Note: the PDK is modified. The flow below ran on IHP SG13G2 with a modified .lib file, in which the cells' delays, pin capacitances and power were randomly rescaled. The results are therefore not those of the original IHP SG13G2. The other PDK files (.lef, .gds, wire RC) are unchanged.

### src/rtl/audio_sample_feeder.sv
// Serial audio receiver, sample FIFO and fixed-rate sample release for the FM modulator.
// Optional build macro: UNDERFLOW_MUTE_EN (drive audio to 0 on an underflow tick).
module audio_sample_feeder #(
    parameter int A          = 8,
    parameter int DIV        = 1250,
    parameter int DEPTH_LOG2 = 2
) (
    input  logic                  clk,
    input  logic                  rst_n,
    input  logic                  sclk,
    input  logic                  sdi,
    input  logic                  cs_n,
    input  logic                  clr_flags,
    output logic signed [A-1:0]   audio,
    output logic                  sample_stb,
    output logic [DEPTH_LOG2:0]   fifo_level,
    output logic                  ovf,
    output logic                  unf
);

    localparam int DEPTH = 1 << DEPTH_LOG2;
    localparam int DW    = (DIV > 1) ? $clog2(DIV) : 1;
    localparam int BW    = (A > 1) ? $clog2(A) : 1;

    localparam logic [DW-1:0]         DIV_LAST   = DW'(DIV - 1);
    localparam logic [BW-1:0]         BIT_LAST   = BW'(A - 1);
    localparam logic [DEPTH_LOG2:0]   LEVEL_FULL = (DEPTH_LOG2 + 1)'(DEPTH);

    logic               sclk_meta, sclk_sync, sclk_prev;
    logic               sdi_meta, sdi_sync;
    logic               cs_meta, cs_sync;
    logic               sclk_rise;

    logic [A-1:0]       shift_reg;
    logic [A-1:0]       shift_next;
    logic [BW-1:0]      bit_cnt;
    logic               push_req;
    logic [A-1:0]       push_word;

    logic [DW-1:0]      div_cnt;
    logic               tick;

    logic [A-1:0]       mem [DEPTH];
    logic [DEPTH_LOG2-1:0] wr_ptr, rd_ptr;
    logic [DEPTH_LOG2:0]   level;
    logic               fifo_empty, fifo_full;
    logic               pop, wr_en;

    // cs_n synchroniser idles high so a reset never looks like an open frame
    always_ff @(posedge clk or negedge rst_n) begin
        if (!rst_n) begin
            sclk_meta <= 1'b0;
            sclk_sync <= 1'b0;
            sclk_prev <= 1'b0;
            sdi_meta  <= 1'b0;
            sdi_sync  <= 1'b0;
            cs_meta   <= 1'b1;
            cs_sync   <= 1'b1;
        end else begin
            sclk_meta <= sclk;
            sclk_sync <= sclk_meta;
            sclk_prev <= sclk_sync;
            sdi_meta  <= sdi;
            sdi_sync  <= sdi_meta;
            cs_meta   <= cs_n;
            cs_sync   <= cs_meta;
        end
    end

    assign sclk_rise  = sclk_sync & ~sclk_prev;
    assign shift_next = {shift_reg[A-2:0], sdi_sync};

    always_ff @(posedge clk or negedge rst_n) begin
        if (!rst_n) begin
            shift_reg <= '0;
            bit_cnt   <= '0;
            push_req  <= 1'b0;
            push_word <= '0;
        end else begin
            push_req <= 1'b0;
            if (cs_sync) begin
                bit_cnt <= '0;
            end else if (sclk_rise) begin
                shift_reg <= shift_next;
                if (bit_cnt == BIT_LAST) begin
                    bit_cnt   <= '0;
                    push_req  <= 1'b1;
                    push_word <= shift_next;
                end else begin
                    bit_cnt <= bit_cnt + BW'(1);
                end
            end
        end
    end

    assign tick = (div_cnt == DIV_LAST);

    always_ff @(posedge clk or negedge rst_n) begin
        if (!rst_n) begin
            div_cnt <= '0;
        end else if (tick) begin
            div_cnt <= '0;
        end else begin
            div_cnt <= div_cnt + DW'(1);
        end
    end

    // A full FIFO still accepts a word when a pop frees a slot in the same cycle
    assign fifo_empty = (level == '0);
    assign fifo_full  = (level == LEVEL_FULL);
    assign pop        = tick & ~fifo_empty;
    assign wr_en      = push_req & (~fifo_full | pop);

    always_ff @(posedge clk) begin
        if (wr_en) begin
            mem[wr_ptr] <= push_word;
        end
    end

    always_ff @(posedge clk or negedge rst_n) begin
        if (!rst_n) begin
            wr_ptr <= '0;
            rd_ptr <= '0;
            level  <= '0;
        end else begin
            if (wr_en) begin
                wr_ptr <= wr_ptr + DEPTH_LOG2'(1);
            end
            if (pop) begin
                rd_ptr <= rd_ptr + DEPTH_LOG2'(1);
            end
            case ({wr_en, pop})
                2'b10:   level <= level + (DEPTH_LOG2 + 1)'(1);
                2'b01:   level <= level - (DEPTH_LOG2 + 1)'(1);
                default: level <= level;
            endcase
        end
    end

    always_ff @(posedge clk or negedge rst_n) begin
        if (!rst_n) begin
            audio      <= '0;
            sample_stb <= 1'b0;
        end else begin
            sample_stb <= pop;
            if (pop) begin
                audio <= mem[rd_ptr];
            end
`ifdef UNDERFLOW_MUTE_EN
            else if (tick) begin
                audio <= '0;
            end
`endif
        end
    end

    // Set conditions take priority over clr_flags
    always_ff @(posedge clk or negedge rst_n) begin
        if (!rst_n) begin
            ovf <= 1'b0;
            unf <= 1'b0;
        end else begin
            if (push_req && fifo_full && !pop) begin
                ovf <= 1'b1;
            end else if (clr_flags) begin
                ovf <= 1'b0;
            end
            if (tick && fifo_empty) begin
                unf <= 1'b1;
            end else if (clr_flags) begin
                unf <= 1'b0;
            end
        end
    end

    assign fifo_level = level;

endmodule

### config.mk
export PLATFORM = ihp-sg13g2
export DESIGN_NAME = audio_sample_feeder
export DESIGN_NICKNAME = d
export VERILOG_FILES = /design/src/rtl/audio_sample_feeder.sv
export SDC_FILE = /design/constraint.sdc
export NUM_CORES = 1
export LEC_CHECK = 0
export BUFFER_PORTS_ARGS = -buffer_cell sg13g2_buf_2
export CAP_MARGIN = 40
export CORE_UTILIZATION = 62
export CTS_BUF_LIST = sg13g2_buf_4
export DETAILED_ROUTE_END_ITERATION = 16
export LIB_FILES = /design/modified/sg13g2_stdcell_typ_1p20V_25C.lib
export PLACE_DENSITY = 0.95
export SLEW_MARGIN = 15
export SYNTH_ARGS = -nofsm -noshare
export SYNTH_HDL_FRONTEND = slang
export SYNTH_SLANG_ARGS = --single-unit
### constraint.sdc
create_clock -name clk -period 1.73 [get_ports clk]
set_clock_uncertainty 0.15 [all_clocks]
set_input_delay 0.0865 -clock clk [delete_from_list [all_inputs] [get_ports clk]]
set_output_delay 0.0865 -clock clk [all_outputs]
set_load 0.005 [all_outputs]
### ihp-sg13g2_excerpts/config.mk
# Some lines of ihp-sg13g2/config.mk
# The design's config.mk overrides what is set with ?=.
export DONT_USE_CELLS += \
sg13g2_lgcp_1 \
sg13g2_sighold \
sg13g2_slgcp_1 \
sg13g2_dfrbp_2
export MIN_ROUTING_LAYER    ?= Metal2
export MAX_ROUTING_LAYER    ?= Metal5
### ihp-sg13g2_excerpts/tech.lef
# Some lines of ihp-sg13g2/lef/sg13g2_tech.lef
LAYER Metal1
  TYPE ROUTING ;
  DIRECTION HORIZONTAL ;
  PITCH 0.42 ;
  WIDTH 0.16 ;
END Metal1
LAYER Metal2
  TYPE ROUTING ;
  DIRECTION VERTICAL ;
  PITCH 0.48 ;
  WIDTH 0.20 ;
END Metal2
LAYER Metal3
  TYPE ROUTING ;
  DIRECTION HORIZONTAL ;
  PITCH 0.42 ;
  WIDTH 0.20 ;
END Metal3
LAYER Metal4
  TYPE ROUTING ;
  DIRECTION VERTICAL ;
  PITCH 0.48 ;
  WIDTH 0.20 ;
END Metal4
LAYER Metal5
  TYPE ROUTING ;
  DIRECTION HORIZONTAL ;
  PITCH 0.42 ;
  WIDTH 0.20 ;
END Metal5
# Some lines of ihp-sg13g2/lef/sg13g2_stdcell.lef
SITE CoreSite
  CLASS CORE ;
  SIZE 0.48 BY 3.78 ;
END CoreSite
### ihp-sg13g2_excerpts/setRC.tcl
# Some lines of ihp-sg13g2/setRC.tcl
# Resistance in kohm and capacitance in pF, per um of wire. Final timing uses extracted values instead.
set_layer_rc -layer Metal2 -resistance 2.53519E-03 -capacitance 1.69121E-04
set_layer_rc -layer Metal3 -resistance 1.54329E-03 -capacitance 1.82832E-04
set_layer_rc -layer Metal4 -resistance 6.31424E-04 -capacitance 1.66454E-04
set_layer_rc -layer Metal5 -resistance 6.84051E-04 -capacitance 8.57431E-05
set_wire_rc -signal -resistance 2.07259E-03 -capacitance 1.73072E-04
set_wire_rc -clock -resistance 2.48603E-03 -capacitance 1.44812E-04
### ihp-sg13g2_excerpts/modified/cells.lib
/* Modified .lib (not the original IHP SG13G2 values) */
/* An excerpt, not the whole library; the values are the modified ones that the flow read. It holds,
   for a selection of cell families, the type with the most instances after synthesis (run 1). It
   also covers part of the worst setup path after layout (run 1). Some of that path's arcs have
   their delay table, with only the index points near the path's slews and loads. Where several
   tables fit an arc's edges, the slowest sets its delay; tables that set no delay on this path are
   left out. The other tables are samples, cut to their first index points. Everything else is left
   out. */
/* /design/modified/sg13g2_stdcell_typ_1p20V_25C.lib (modified) */
library (sg13g2_stdcell_typ_1p20V_25C) {
  delay_model : table_lookup;
  capacitive_load_unit (1,pf);
  leakage_power_unit : "1pW";
  time_unit : "1ns";
  voltage_unit : "1V";
  nom_voltage : 1.2;
  power_lut_template (POWER_7x7ds1) {
    variable_1 : input_transition_time;
    variable_2 : total_output_net_capacitance;
  }
  lu_table_template (TIMING_DELAY_7x7ds1) {
    variable_1 : input_net_transition;
    variable_2 : total_output_net_capacitance;
  }
  power_lut_template (passive_POWER_7x1ds1) {
    variable_1 : input_transition_time;
  }
  cell (sg13g2_a21oi_1) {
    area : 9.072;
    cell_leakage_power : 148.82;
    pin (Y) {
      direction : "output";
      function : "!((A1*A2)+B1)";
      timing () {
        related_pin : "A1";
        timing_sense : negative_unate;
        timing_type : combinational;
        cell_rise (TIMING_DELAY_7x7ds1) {
          index_1 ("0.0186, 0.0966, 0.174");
          index_2 ("0.001, 0.0234, 0.039");
          values ( \
            "0.041281, 0.157259, 0.236488", \
            "0.0639301, 0.185823, 0.265425", \
            "0.0763282, 0.209838, 0.290453" \
          );
        }
      }
    }
    pin (A1) {
      direction : "input";
      capacitance : 0.002381;
    }
    pin (A2) {
      direction : "input";
      capacitance : 0.0024091;
    }
    pin (B1) {
      direction : "input";
      capacitance : 0.00227385;
    }
  }
  cell (sg13g2_and2_1) {
    area : 9.072;
    cell_leakage_power : 191.278;
    pin (X) {
      direction : "output";
      function : "(A*B)";
      timing () {
        related_pin : "A";
        timing_sense : positive_unate;
        timing_type : combinational;
        cell_rise (TIMING_DELAY_7x7ds1) {
          index_1 ("0.0186, 0.0966");
          index_2 ("0.001, 0.0234");
          values ( \
            "0.0649715, 0.13238", \
            "0.0965175, 0.16488" \
          );
        }
      }
    }
    pin (A) {
      direction : "input";
      capacitance : 0.00241543;
    }
    pin (B) {
      direction : "input";
      capacitance : 0.00240931;
    }
  }
  cell (sg13g2_buf_1) {
    area : 7.2576;
    cell_leakage_power : 130.174;
    pin (X) {
      direction : "output";
      function : "A";
      timing () {
        related_pin : "A";
        timing_sense : positive_unate;
        timing_type : combinational;
        cell_rise (TIMING_DELAY_7x7ds1) {
          index_1 ("0.0186, 0.0966, 0.174");
          index_2 ("0.001, 0.0234, 0.039");
          values ( \
            "0.0293235, 0.0680358, 0.0937457", \
            "0.0489548, 0.0880445, 0.113796", \
            "0.0612349, 0.10076, 0.126462" \
          );
        }
      }
    }
    pin (A) {
      direction : "input";
      capacitance : 0.00194652;
    }
  }
  cell (sg13g2_dfrbpq_1) {
    area : 48.9888;
    cell_leakage_power : 908.718;
    pin (Q) {
      direction : "output";
      function : "IQ";
      timing () {
        related_pin : "CLK";
        timing_sense : non_unate;
        timing_type : rising_edge;
        cell_rise (TIMING_DELAY_7x7ds1) {
          index_1 ("0.0186, 0.0966, 0.174");
          index_2 ("0.001, 0.0234");
          values ( \
            "0.118797, 0.168383", \
            "0.147351, 0.197374", \
            "0.16686, 0.21679" \
          );
        }
      }
    }
    pin (CLK) {
      direction : "input";
      capacitance : 0.00243732;
      internal_power () {
        rise_power (passive_POWER_7x1ds1) {
          index_1 ("0.0186, 0.0966");
          values ( \
            "0.0113782, 0.0109803" \
          );
        }
      }
    }
    pin (D) {
      direction : "input";
      capacitance : 0.00124927;
    }
    pin (RESET_B) {
      direction : "input";
      capacitance : 0.00447626;
    }
    ff (IQ,IQN) {
      clear : "RESET_B'";
      clocked_on : "CLK";
      next_state : "D";
    }
  }
  cell (sg13g2_inv_1) {
    area : 5.4432;
    cell_leakage_power : 78.754;
    pin (Y) {
      direction : "output";
      function : "!(A)";
      timing () {
        related_pin : "A";
        timing_sense : negative_unate;
        timing_type : combinational;
        cell_rise (TIMING_DELAY_7x7ds1) {
          index_1 ("0.0186, 0.0966, 0.174");
          index_2 ("0.001, 0.0234");
          values ( \
            "0.0133671, 0.055183", \
            "0.0258917, 0.0827964", \
            "0.0321485, 0.10467" \
          );
        }
      }
    }
    pin (A) {
      direction : "input";
      capacitance : 0.0029248;
    }
  }
  cell (sg13g2_mux2_1) {
    area : 18.144;
    cell_leakage_power : 613.384;
    pin (X) {
      direction : "output";
      function : "(!S*A0)+(S*A1)";
      timing () {
        related_pin : "S";
        timing_sense : negative_unate;
        timing_type : combinational;
        when : "(A0 * !A1)";
        cell_rise (TIMING_DELAY_7x7ds1) {
          index_1 ("0.3294, 0.6408");
          index_2 ("0.001, 0.0234, 0.039");
          values ( \
            "0.115401, 0.155644, 0.180979", \
            "0.138977, 0.179358, 0.204696" \
          );
        }
      }
      internal_power () {
        related_pin : "S";
        rise_power (POWER_7x7ds1) {
          index_1 ("0.0186, 0.0966, 0.174");
          index_2 ("0.001, 0.0234, 0.039");
          values ( \
            "0.00943984, 0.00983566, 0.00986426", \
            "0.00934485, 0.0097206, 0.00978134", \
            "0.0093124, 0.00961452, 0.00967858" \
          );
        }
      }
    }
    pin (A0) {
      direction : "input";
      capacitance : 0.00275274;
    }
    pin (A1) {
      direction : "input";
      capacitance : 0.00285576;
    }
    pin (S) {
      direction : "input";
      capacitance : 0.00499981;
    }
  }
  cell (sg13g2_nand3_1) {
    area : 9.072;
    cell_leakage_power : 99.3907;
    pin (Y) {
      direction : "output";
      function : "!(A*B*C)";
      timing () {
        related_pin : "A";
        timing_sense : negative_unate;
        timing_type : combinational;
        cell_fall (TIMING_DELAY_7x7ds1) {
          index_1 ("0.0186, 0.0966");
          index_2 ("0.0234, 0.039");
          values ( \
            "0.122565, 0.185848", \
            "0.147615, 0.211258" \
          );
        }
      }
      timing () {
        related_pin : "B";
        timing_sense : negative_unate;
        timing_type : combinational;
        cell_rise (TIMING_DELAY_7x7ds1) {
          index_1 ("0.0186, 0.0966");
          index_2 ("0.001, 0.0234, 0.039");
          values ( \
            "0.0200853, 0.0633048, 0.092767", \
            "0.038792, 0.0927676, 0.123026" \
          );
        }
      }
    }
    pin (A) {
      direction : "input";
      capacitance : 0.00302376;
    }
    pin (B) {
      direction : "input";
      capacitance : 0.00315996;
    }
    pin (C) {
      direction : "input";
      capacitance : 0.00312813;
    }
  }
  cell (sg13g2_nand4_1) {
    area : 10.8864;
    pin (Y) {
      direction : "output";
      function : "!(A*B*C*D)";
      timing () {
        related_pin : "D";
        timing_sense : negative_unate;
        timing_type : combinational;
        cell_fall (TIMING_DELAY_7x7ds1) {
          index_1 ("0.0186, 0.0966");
          index_2 ("0.0234, 0.039, 0.0648, 0.108");
          values ( \
            "0.177405, 0.260739, 0.398156, 0.628502", \
            "0.19719, 0.280769, 0.418742, 0.648983" \
          );
        }
      }
    }
    pin (A) {
      direction : "input";
      capacitance : 0.00301458;
    }
    pin (B) {
      direction : "input";
      capacitance : 0.00316086;
    }
    pin (C) {
      direction : "input";
      capacitance : 0.00318052;
    }
    pin (D) {
      direction : "input";
      capacitance : 0.00314931;
    }
  }
  cell (sg13g2_nor2_1) {
    area : 7.2576;
    cell_leakage_power : 153.408;
    pin (Y) {
      direction : "output";
      function : "!(A+B)";
      timing () {
        related_pin : "A";
        timing_sense : negative_unate;
        timing_type : combinational;
        cell_rise (TIMING_DELAY_7x7ds1) {
          index_1 ("0.0186, 0.0966, 0.174");
          index_2 ("0.001, 0.0234, 0.039");
          values ( \
            "0.0213934, 0.0881877, 0.133975", \
            "0.0334614, 0.10406, 0.150002", \
            "0.0400187, 0.11791, 0.164437" \
          );
        }
      }
    }
    pin (A) {
      direction : "input";
      capacitance : 0.00334475;
    }
    pin (B) {
      direction : "input";
      capacitance : 0.00321097;
    }
  }
  cell (sg13g2_o21ai_1) {
    area : 9.072;
    cell_leakage_power : 157.034;
    pin (Y) {
      direction : "output";
      function : "!((A1+A2)*B1)";
      timing () {
        related_pin : "A1";
        timing_sense : negative_unate;
        timing_type : combinational;
        cell_rise (TIMING_DELAY_7x7ds1) {
          index_1 ("0.0186, 0.0966");
          index_2 ("0.001, 0.0234, 0.039");
          values ( \
            "0.0347576, 0.116286, 0.172112", \
            "0.0495811, 0.133137, 0.189109" \
          );
        }
      }
    }
    pin (A1) {
      direction : "input";
      capacitance : 0.00286582;
    }
    pin (A2) {
      direction : "input";
      capacitance : 0.00283951;
    }
    pin (B1) {
      direction : "input";
      capacitance : 0.00272819;
    }
  }
  cell (sg13g2_or2_1) {
    area : 9.072;
    cell_leakage_power : 251.62;
    pin (X) {
      direction : "output";
      function : "(A+B)";
    }
    pin (A) {
      direction : "input";
      capacitance : 0.00229594;
    }
    pin (B) {
      direction : "input";
      capacitance : 0.00213632;
    }
  }
  cell (sg13g2_or4_2) {
    area : 16.3296;
    pin (X) {
      direction : "output";
      function : "(A+B+C+D)";
      timing () {
        related_pin : "A";
        timing_sense : positive_unate;
        timing_type : combinational;
        cell_fall (TIMING_DELAY_7x7ds1) {
          index_1 ("0.0186, 0.0966, 0.174");
          index_2 ("0.001, 0.0468");
          values ( \
            "0.139022, 0.20222", \
            "0.154729, 0.217813", \
            "0.166441, 0.229726" \
          );
        }
      }
    }
    pin (A) {
      direction : "input";
      capacitance : 0.00238817;
    }
    pin (B) {
      direction : "input";
      capacitance : 0.00232047;
    }
    pin (C) {
      direction : "input";
      capacitance : 0.00229106;
    }
    pin (D) {
      direction : "input";
      capacitance : 0.0022116;
    }
  }
  cell (sg13g2_tiehi) {
    area : 7.2576;
    cell_leakage_power : 70.26;
    pin (L_HI) {
      direction : "output";
      function : "1";
    }
  }
  cell (sg13g2_xnor2_1) {
    area : 14.5152;
    cell_leakage_power : 307.732;
    pin (Y) {
      direction : "output";
      function : "!(A^B)";
      timing () {
        related_pin : "A";
        timing_sense : non_unate;
        timing_type : combinational;
        cell_rise (TIMING_DELAY_7x7ds1) {
          index_1 ("0.0186, 0.0966, 0.174");
          index_2 ("0.001, 0.0234, 0.039");
          values ( \
            "0.0435169, 0.149132, 0.221078", \
            "0.0655502, 0.174866, 0.247103", \
            "0.0792378, 0.197094, 0.269954" \
          );
        }
      }
      internal_power () {
        related_pin : "B";
        rise_power (POWER_7x7ds1) {
          index_1 ("0.0186, 0.0966, 0.174");
          index_2 ("0.001, 0.0234, 0.039");
          values ( \
            "0.00564781, 0.00562434, 0.0054962", \
            "0.0054084, 0.00552034, 0.00549314", \
            "0.00541237, 0.00553023, 0.00549119" \
          );
        }
      }
    }
    pin (A) {
      direction : "input";
      capacitance : 0.00539692;
    }
    pin (B) {
      direction : "input";
      capacitance : 0.00488478;
    }
  }
}
(results with the modified .lib)
==> The excerpt's cells in the synthesized netlist (run 1) <==
{ "synth_cell_usage": {"columns": ["lib_cell", "n", "area_um2"], "rows": [
  ["dfrbpq_1", 87, 4262.0],
  ["mux2_1", 57, 1034.2],
  ["xnor2_1", 11, 159.7],
  ["nand3_1", 11, 99.8],
  ["nor2_1", 8, 58.1],
  ["inv_1", 6, 32.7],
  ["o21ai_1", 5, 45.4],
  ["and2_1", 4, 36.3],
  ["buf_1", 4, 29.0],
  ["nand4_1", 3, 32.7],
  ["or2_1", 2, 18.1],
  ["or4_2", 1, 16.3],
  ["a21oi_1", 1, 9.1],
  ["tiehi", 1, 7.3],
  ["other types (13)", 44, 720.3],
  ["total", 245, 6560.9]
]} }

==> Cell delays on the worst setup path of the routed design (run 1) <==
With extracted wires. A load is pins plus wire; the timer also models wire resistance, so a delay can differ from the table's value at that load.
{ "layout_path_start": {"path_type": "reg-to-reg", "launch_clk_at_ns": 0.1467} }
{ "layout_path_arcs": {"columns": ["lib_cell", "arc", "edge_in_out", "input_wire_delay_ns", "input_slew_ns", "fanout", "load_cap_pF", "cell_delay_ns", "out_arrival_ns"], "rows": [
  ["dfrbpq_1", "CLK->Q", "rise->rise", 0.0000, 0.0231, 4, 0.0196, 0.1614, 0.3081],
  ["nand3_1", "A->Y", "rise->fall", 0.0002, 0.0660, 4, 0.0235, 0.1382, 0.4466],
  ["or4_2", "A->X", "fall->fall", 0.0002, 0.1432, 4, 0.0186, 0.1860, 0.6328],
  ["nand3_1", "B->Y", "fall->rise", 0.0002, 0.0456, 7, 0.0282, 0.0826, 0.7156],
  ["nand4_1", "D->Y", "rise->fall", 0.0001, 0.0884, 8, 0.0564, 0.3707, 1.0864],
  ["mux2_1", "S->X", "fall->rise", 0.0017, 0.4263, 1, 0.0083, 0.1359, 1.2239]
]} }
{ "layout_capture": {"arrival_time_ns": 1.2241, "required_time_ns": 1.6402, "slack_ns": 0.4162} }

(results with the modified .lib)
==> impl_metrics.toml, run 1 <==
[placed_design]
place_area_um2 = 6970
portBuffers = 19
place_congestion = 0.459
dpl.cell_count = 301
dp_hpwl_mm = 6.47

[synth]
yosysSeqAreaShare = 0.650
yosys.area.top_type = "dfrbpq_1"
synth_top_area_frac = 0.650
syn_area_um2 = 6560
synth_seq_cells = 87
syn_avg_cell_area_um2 = 26.8
postSynthCellCount = 245
yosys-top-cells-area = "dfrbpq_1, mux2_1, mux4_1"
yosysMostFrequentCell = "dfrbpq_1"
synth.distinct_cells = 27
yosys_warnings = 1
synth.top_cells.by_count = "dfrbpq_1, mux2_1, nand3_1, xnor2_1, nand2_1"
yosys_most_used_dff = "dfrbpq_1"

[global_routing]
antenna_found_initial = 0
grt_pass1_vias = 2132
grt_max_degree = 17
gr-usage-all-layers = 0.0664
grt_pass1_wl_mm = 13.9
grt_remaining_overflow = 0

[drt]
drc = 0
drtPass1Iterations = 4
wire_per_inst_um = 25.7
routed-via-count = 1994
ant_nets = 0
wl_mm = 8.60
vias_per_cell = 5.95
drt_iter0_markers = 95

[floorplanning]
fp.coreArea_um2 = 10000
taps = 0
die_y_um = 138
fp-row-count = 26
die_area_um2 = 19000
num_io_pins = 20
dieWidth_um = 138
initial_core_util = 0.653

[power]
powerDensity_nw_per_um2 = 508
peakVddDrop_mv = 3.40
leakage_nw = 307

[cells_and_area]
multi_input_area_um2 = 2160
top_register = "mem"
final-seq-area_um2 = 4260
drive_gt1_frac = 0.113
area_delta_synth_final_pct = 12.7
final_nets = 334
reg_top3 = "mem (32), div_cnt (11)"
post-route-util = 0.736
largest_reg_flops = 32
antenna_cells = 0
n_fill_cell = 386
finalNonFillerCells = 335
final_cell_area_um2 = 7390

[timing]
slew_viol_final = 0
relSlewSlack = 0.830
setup_viol = 0
setup_tns_ns = 0
rsz0062_at_grt = "false"
drv_fanout = 1
period_share = 0.759
worst_slew_pin_slew_ns = 0.426
clock.fmax_mhz = 761
fin_crit_ns = 1.31
finalHoldViolations = 0

[cts]
root_buffer = "buf_4"
clk_latency_ns = 0.15
cts_setup_buffers = 0
clkSlewWorstSetupHoldPaths_ns = 0.02
cts-htree-levels = 4
cts_sinks = 87
clk_path_buf_depth = 2
cts_tree = "done"
cts_buffers = 17

[worst_setup_path]
cp.arrival_ns = 1.22
critical_path_class = "reg -> reg"
required_ns = 1.64
crit_path_start_kind = "flop"
end_kind = "flop"
crit_fanout = 8
rr_startpoint = "div_cnt[5]$_DFF_PN0_"
critPathLaunch = "div_cnt[5]$_DFF_PN0_"

[outcome]
outcome = "complete, but fails checks"
violations = "max-fanout violations"

[run]
max-cap-violations = 0

[worst_hold_path]
hp-start = "sclk_sync$_DFF_PN0_"
min_path_type = "reg -> reg"
path summary, 6_finish.rpt:
check | end | slack, ns | cells after the start
min in group asynchronous | sdi_meta$_DFF_PN0_ | 0.14 | 2
min | sclk_prev$_DFF_PN0_ | 0.01 | 0
max reg2reg | mem[0][3]$_DFFE_PP_ | 0.42 | 5
max in group asynchronous | sample_stb$_DFF_PN0_ | 0.87 | 6
min reg2reg | sclk_prev$_DFF_PN0_ | 0.01 | 0
max | mem[0][3]$_DFFE_PP_ | 0.42 | 5
cells in the final DEF, fill, tap and decap left out:
| master | instances |
|---|---|
| mux2_1 | 57 |
| nor3_1 | 2 |
| mux4_1 | 8 |
| nand3_1 | 11 |
| nor4_1 | 1 |
| buf_4 | 17 |
| and2_1 | 4 |
| and3_1 | 2 |
| xor2_1 | 8 |
| tiehi | 32 |
| nor4_2 | 1 |
| o21ai_1 | 5 |
| inv_1 | 15 |
| a21oi_1 | 1 |
| or4_1 | 1 |
| buf_1 | 14 |
| nand2_1 | 9 |
| nand2b_1 | 6 |
| dfrbpq_1 | 87 |
| nor2_1 | 8 |
| dlygate4sd3_1 | 8 |
| buf_2 | 19 |
| or4_2 | 1 |
| or2_1 | 2 |
| nor2b_1 | 1 |
| nand4_1 | 3 |
| xnor2_1 | 11 |
| and4_1 | 1 |
stage by stage:
step                      setup slack (ns)  hold slack (ns)  total power, mW
after floorplan                      0.702          -0.0390             2.98
after global placement               0.494          -0.0116             3.01
after detailed placement             0.427         -0.00880             3.02
after CTS                            0.413           0.0136             3.78
after global routing                 0.318           0.0183             3.86
final                                0.416           0.0112             3.76
per-layer routing:
| metal | track usage | wire length [um] |
|---|---|---|
| Metal2 | 0.181 | 4970 |
| Metal3 | 0.0949 | 3400 |
| Metal4 | 0.000971 | 218 |
| Metal5 | 0 | 5 |
report_power, final:
group          internal (mW)  switching (mW)  total [mW]
Sequential              2.90          0.0316        2.93
Combinational         0.0495          0.0330      0.0826
Clock                  0.354           0.392       0.746
Total                   3.30           0.457        3.76
worst max-delay path: stages (launching register included):
cell and delay, ns:
dfrbpq_1 0.16, nand3_1 0.14, or4_2 0.19, nand3_1 0.08
nand4_1 0.37, mux2_1 0.14
what timing repair did:
item | CTS | global route
hold buffers | 8 | 0
endpoints found under the hold margin | 13 | 0
resized for setup | 0 | 0
final cells by class:
cell class                      count  area share
Clock inverter                      9     0.00663
Sequential cell                    87       0.577
Clock buffer                       17      0.0334
Inverter                            6     0.00442
Timing Repair Buffer               41      0.0547
Multi-Input combinational cell    143       0.293
Tie cell                           32      0.0314
logic make-up after synthesis:
| family | count (synthesis) | synth area share |
|---|---|---|
| simple gates | 53 | 0.0755 |
| compound gates | 6 | 0.00830 |
| flops | 87 | 0.650 |
| other cells | 1 | 0.00111 |
| mux | 65 | 0.204 |
| buf+inv | 14 | 0.0194 |
| xor+xnor | 19 | 0.0420 |
(Power assumes the default switching activity.)
==> run 2, diff against run 1 <==
ABC_AREA = 1   (was unset)
CORE_UTILIZATION = 55   (was 62)
PLACE_DENSITY = 0.89   (was 0.95)
clock period = 1.16 ns   (was 1.73 ns; I/O delays follow)
(results with the modified .lib)
==> impl_metrics.toml, run 2 <==
[outcome]
outcome = "complete, but fails checks"
violations = "max-fanout violations"

[synth]
yosysMostFrequentCell = "nand2_1"
yosys_most_used_dff = "dfrbpq_1"
synth.top_cells.by_count = "nand2_1, dfrbpq_1, o21ai_1"
yosysSeqAreaShare = 0.616
yosys-top-cells-area = "dfrbpq_1, nand2_1, o21ai_1"
synth.distinct_cells = 25
postSynthCellCount = 413
syn_avg_cell_area_um2 = 16.7
synth_top_area_frac = 0.616
syn_area_um2 = 6910
synth_seq_cells = 87
yosys_warnings = 1
yosys.area.top_type = "dfrbpq_1"

[floorplanning]
initial_core_util = 0.564
taps = 0
num_io_pins = 20
fp.coreArea_um2 = 12300
dieWidth_um = 147
die_y_um = 147
die_area_um2 = 21600
fp-row-count = 29

[cts]
cts_tree = "done"
cts_hold_buf = 8
cts_buffers = 17
cts-htree-levels = 4
cts_sinks = 87
clk_latency_ns = 0.15
clkSlewWorstSetupHoldPaths_ns = 0.03
clk_path_buf_depth = 2
cts_setup_buffers = 0
cts-resized-gates = 0
root_buffer = "buf_4"

[timing]
hold-worst-slack_ns = 0.0109
relSlewSlack = 0.938
clock.fmax_mhz = 1050
worst_slew_pin_slew_ns = 0.156
fin_crit_ns = 0.953
slew_viol_final = 0
rsz0062_at_grt = "false"
drv_fanout = 1
setup_tns_ns = 0
period_share = 0.821
setup_viol = 0
finalHoldViolations = 0

[cells_and_area]
n_fill_cell = 584
mostFrequentLayoutCell = "nand2_1"
drive_gt1_frac = 0.0994
final_nets = 512
finalNonFillerCells = 513
top_register = "mem"
multi_input_area_um2 = 2140
antenna_cells = 0
area_delta_synth_final_pct = 12.7
post-route-util = 0.635
reg_top3 = "mem (32), div_cnt (11)"
largest_reg_flops = 32
layout_common_cells = "nand2_1, dfrbpq_1, inv_1, o21ai_1, nor2_1"
final-seq-area_um2 = 4260

[drt]
drt_iter0_markers = 194
ant_nets = 0
top_layer = "Metal4"
routed-via-count = 2840
drc = 0
wl_mm = 10.1
wl_metal3_mm = 4.17
wl_metal4_um = 290
vias_per_cell = 5.54
drtPass1Iterations = 4
wl_metal2_mm = 5.62
wire_per_inst_um = 19.6

[power]
leakage_nw = 416
power_switching_mw = 0.695
combPwrFrac = 0.019
powerDensity_nw_per_um2 = 709
switching_share = 0.126
clock_power_share = 0.205
peakVddDrop_mv = 10.8
p_seq_frac = 0.776
p_int_mw = 4.83
finalPower_mw = 5.52

[global_routing]
grt_pass1_wl_mm = 17.0
gr-usage-all-layers = 0.0679
grt_max_degree = 17
antenna_found_initial = 0
grt_pass1_vias = 2854
grt_remaining_overflow = 0

[worst_setup_path]
crit_fanout = 8
required_ns = 1.07
cp.arrival_ns = 0.86
crit_path_start_kind = "flop"
end_kind = "flop"
critical_path_class = "reg -> reg"

[placed_design]
dpl.cell_count = 479
place_congestion = 0.465
portBuffers = 19
dp_hpwl_mm = 7.57

[run]
max-cap-violations = 0

[worst_hold_path]
min_path_type = "reg -> reg"
run 2: changes by cell type in the layout (fill, tap and decap cells not counted), moves of 8 or more:
| cell | change |
|---|---|
| buf_1 | +13 |
| nor2_1 | +26 |
| mux4_1 | -8 |
| inv_1 | +55 |
| a21oi_1 | +11 |
| a22oi_1 | +9 |
| mux2_1 | -55 |
| nand2_1 | +79 |
| o21ai_1 | +61 |
run 2: routing by layer:
metal	vias up	global-route usage
Metal4	0	0
Metal1	1540	-
Metal5	-	0
Metal3	63	0.102
Metal2	1237	0.178
run 2: final timing paths:
| check | depth (start not counted) | slack, ns | endpoint | from |
|---|---|---|---|---|
| max reg2reg | 10 | 0.21 | mem[1][4]$_DFFE_PP_ | div_cnt[3]$_DFF_PN0_ |
| min | 0 | 0.01 | sclk_prev$_DFF_PN0_ | sclk_sync$_DFF_PN0_ |
| min in group asynchronous | 2 | 0.12 | push_word[1]$_DFFE_PN0P_ | rst_n |
| max in group asynchronous | 5 | 0.43 | bit_cnt[0]$_DFFE_PN0P_ | rst_n |
| max | 10 | 0.21 | mem[1][4]$_DFFE_PP_ | div_cnt[3]$_DFF_PN0_ |
| min reg2reg | 0 | 0.01 | sclk_prev$_DFF_PN0_ | sclk_sync$_DFF_PN0_ |
run 2: through the flow:
stage | setup slack (ns) | area [um^2]
5_1_grt | 0.165 | 7790
4_1_cts | 0.216 | 7790
6_report | 0.207 | 7790
3_5_place_dp | 0.219 | 7360
3_3_place_gp | 0.279 | 7360
2_1_floorplan | 0.354 | 7140
run 2: cell type report:
type,instances,area share
clock buffer,17,0.0317
inverter,63,0.0449
sequential,87,0.547
clock inverter,9,0.00629
tie,32,0.0298
timing repair buffer,55,0.0652
multi-input combinational,250,0.275
run 2: cell families (layout without fill, tap and decap cells):
| logic type | count (synthesis) | in the layout | synth area share |
|---|---|---|---|
| and+or+nand+nor | 156 | 156 | 0.178 |
| muxes | 2 | 2 | 0.00525 |
| AOI/OAI and AO/OA | 87 | 87 | 0.116 |
| xor gates and xnor gates | 5 | 5 | 0.0105 |
| buffers and inverters | 75 | 144 | 0.0727 |
| DFF | 87 | 87 | 0.616 |
| other | 1 | 32 | 0.00105 |
run 2: power groups by stage:
stage | clock, mW | combinational, mW | sequential [mW]
global placement | 0 | 0.0845 | 4.31
detailed placement | 0 | 0.0889 | 4.32
global route | 1.28 | 0.123 | 4.29
finish | 1.13 | 0.107 | 4.29
CTS | 1.16 | 0.104 | 4.29
floorplan | 0 | 0.0478 | 4.31
run 2: worst max-delay path, cell delays in order, from the launching register on:
cell      delay, ns
dfrbpq_1       0.16
nor2_1         0.04
nand2_1        0.05
nor3_2         0.11
nor2_2         0.03
nor2_2         0.04
nand2_2        0.05
nor2_2         0.07
inv_4          0.03
buf_1          0.07
o21ai_1        0.05
==> run 3, diff against run 2 <==
ABC_AREA = 0   (was 1)
CORE_UTILIZATION = 60   (was 55)
PLACE_DENSITY = 0.93   (was 0.89)
clock period = 0.9 ns   (was 1.16 ns; I/O delays follow)
(results with the modified .lib)
==> impl_metrics.toml, run 3 (synthesis results as in run 1) <==
[worst_setup_path]
path_cells = "or4_1 > or4_2 > nand3_1 > and3_1 > buf_2 > mux2_1"
slowest_delay_ns = 0.14
cp.arrival_ns = 0.89
end_kind = "flop"
required_ns = 0.81
crit_path_start_kind = "flop"
critical_path_class = "reg -> reg"
crit_buf_inv = 1
cp_top_family = "simple AND/OR/NAND/NOR gates"
crit_fanout = 3
critPathSlowestCell = "dfrbpq_2"
reg2reg_depth = 6
path_depth = 6
r2r_slack_ns = -0.08

[placed_design]
place_ws_ns = -0.124
portBuffers = 19
place_area_um2 = 7240
place_congestion = 0.452
dp_hpwl_mm = 6.58

[drt]
ant_nets = 0
drt_iter0_markers = 183
vias_per_cell = 5.91
wire_per_inst_um = 25.7
drtPass1Iterations = 4
drc = 0
routed-via-count = 2265
wl_mm = 9.83

[power]
switching_share = 0.125
combPwrFrac = 0.023
power_switching_mw = 0.903
p_int_mw = 6.35
finalPower_mw = 7.25
clock_power_share = 0.201
powerDensity_nw_per_um2 = 908
p_seq_frac = 0.777
leakage_nw = 323
peakVddDrop_mv = 6.28

[run]
max-cap-violations = 0

[cells_and_area]
final_nets = 382
top_register = "mem"
n_fill_cell = 378
layout_common_cells = "dfrbpq_1, mux2_1, buf_1, tiehi, buf_2"
drive_gt1_frac = 0.172
area_delta_synth_final_pct = 21.7
antenna_cells = 0
final_cell_area_um2 = 7990
largest_reg_flops = 32
mostFrequentLayoutCell = "dfrbpq_1"
reg_top3 = "mem (32), div_cnt (11)"

[cts]
clk_latency_ns = 0.16
cts-htree-levels = 4
clkSlewWorstSetupHoldPaths_ns = 0.02
clk_path_buf_depth = 2
cts_tree = "done"
cts_buffers = 17
cts_sinks = 87
root_buffer = "buf_4"

[floorplanning]
fp.coreArea_um2 = 10600
initial_core_util = 0.617
die_y_um = 140
die_area_um2 = 19500
taps = 0
fp-row-count = 27
num_io_pins = 20
dieWidth_um = 140

[timing]
setup_tns_ns = -1.78
worst_slew_pin_slew_ns = 0.142
slew_viol_final = 0
finalHoldViolations = 0
drv_fanout = 1
clock.fmax_mhz = 1020
fin_crit_ns = 0.977
fin_ws_ns = -0.0770
rsz0062_at_grt = "true"
period_share = 1.09
relSlewSlack = 0.944
setup_viol = 32

[worst_hold_path]
hold_depth = 0
min_path_type = "reg -> reg"

[global_routing]
grt_max_degree = 17
antenna_found_initial = 0
grt_pass1_wl_mm = 15.4
grt_remaining_overflow = 0
gr-usage-all-layers = 0.0728
grt_pass1_vias = 2391

[outcome]
outcome = "complete, but fails checks"
violations = "max-fanout violations, negative setup slack"
-- run 3: routing by layer --
metal | up-vias | global-route usage | wire length (um) | share of wire
Metal5 | - | 0 | 0 | 0
Metal4 | 0 | 0.00335 | 398 | 0.041
Metal3 | 62 | 0.0978 | 3630 | 0.37
Metal2 | 1023 | 0.204 | 5790 | 0.59
Metal1 | 1180 | - | - | -
-- run 3: worst paths after layout --
kind,from,endpoint
worst min-delay path,sclk_sync$_DFF_PN0_,sclk_prev$_DFF_PN0_
worst max register to register,div_cnt[1]$_DFF_PN0_,mem[3][0]$_DFFE_PP_
worst max-delay path,div_cnt[1]$_DFF_PN0_,mem[3][0]$_DFFE_PP_
worst min register to register,sclk_sync$_DFF_PN0_,sclk_prev$_DFF_PN0_
min in group asynchronous,rst_n,sdi_sync$_DFF_PN0_
max in group asynchronous,rst_n,div_cnt[6]$_DFF_PN0_
-- run 3: cell type report --
type	count	area, um^2	share of cell area
Sequential cell	87	4270	0.534
Multi-Input combinational cell	143	2180	0.273
Timing Repair Buffer	89	974	0.122
Clock buffer	17	247	0.0309
Tie cell	32	232	0.0291
Clock inverter	9	49.0	0.00613
Inverter	6	32.7	0.00409
-- run 3: what timing repair did --
item,in CTS,in global routing
hold buffers,8,2
cloned,0,0
setup buffers,6,8
hold endpoints to repair,22,2
setup endpoints to repair,33,47
pin swaps,4,3
resized for setup,15,14
-- run 3: through the flow --
stage,hold WS [ns],cells,utilization
floorplan,-0.0805,276,-
global placement,-0.0466,335,0.681
detailed placement,-0.0465,335,0.681
CTS,0.00664,374,0.732
global route,0.00252,383,0.751
finish,0.00694,383,0.751
-- run 3: power by group through the flow --
stage,clock (mW),sequential [mW],combinational (mW)
final,1.45,5.63,0.166
after global routing,1.66,5.64,0.188
after CTS,1.46,5.63,0.156
after detailed placement,0,5.67,0.136
after global placement,0,5.67,0.132
after floorplan,0,5.65,0.0896
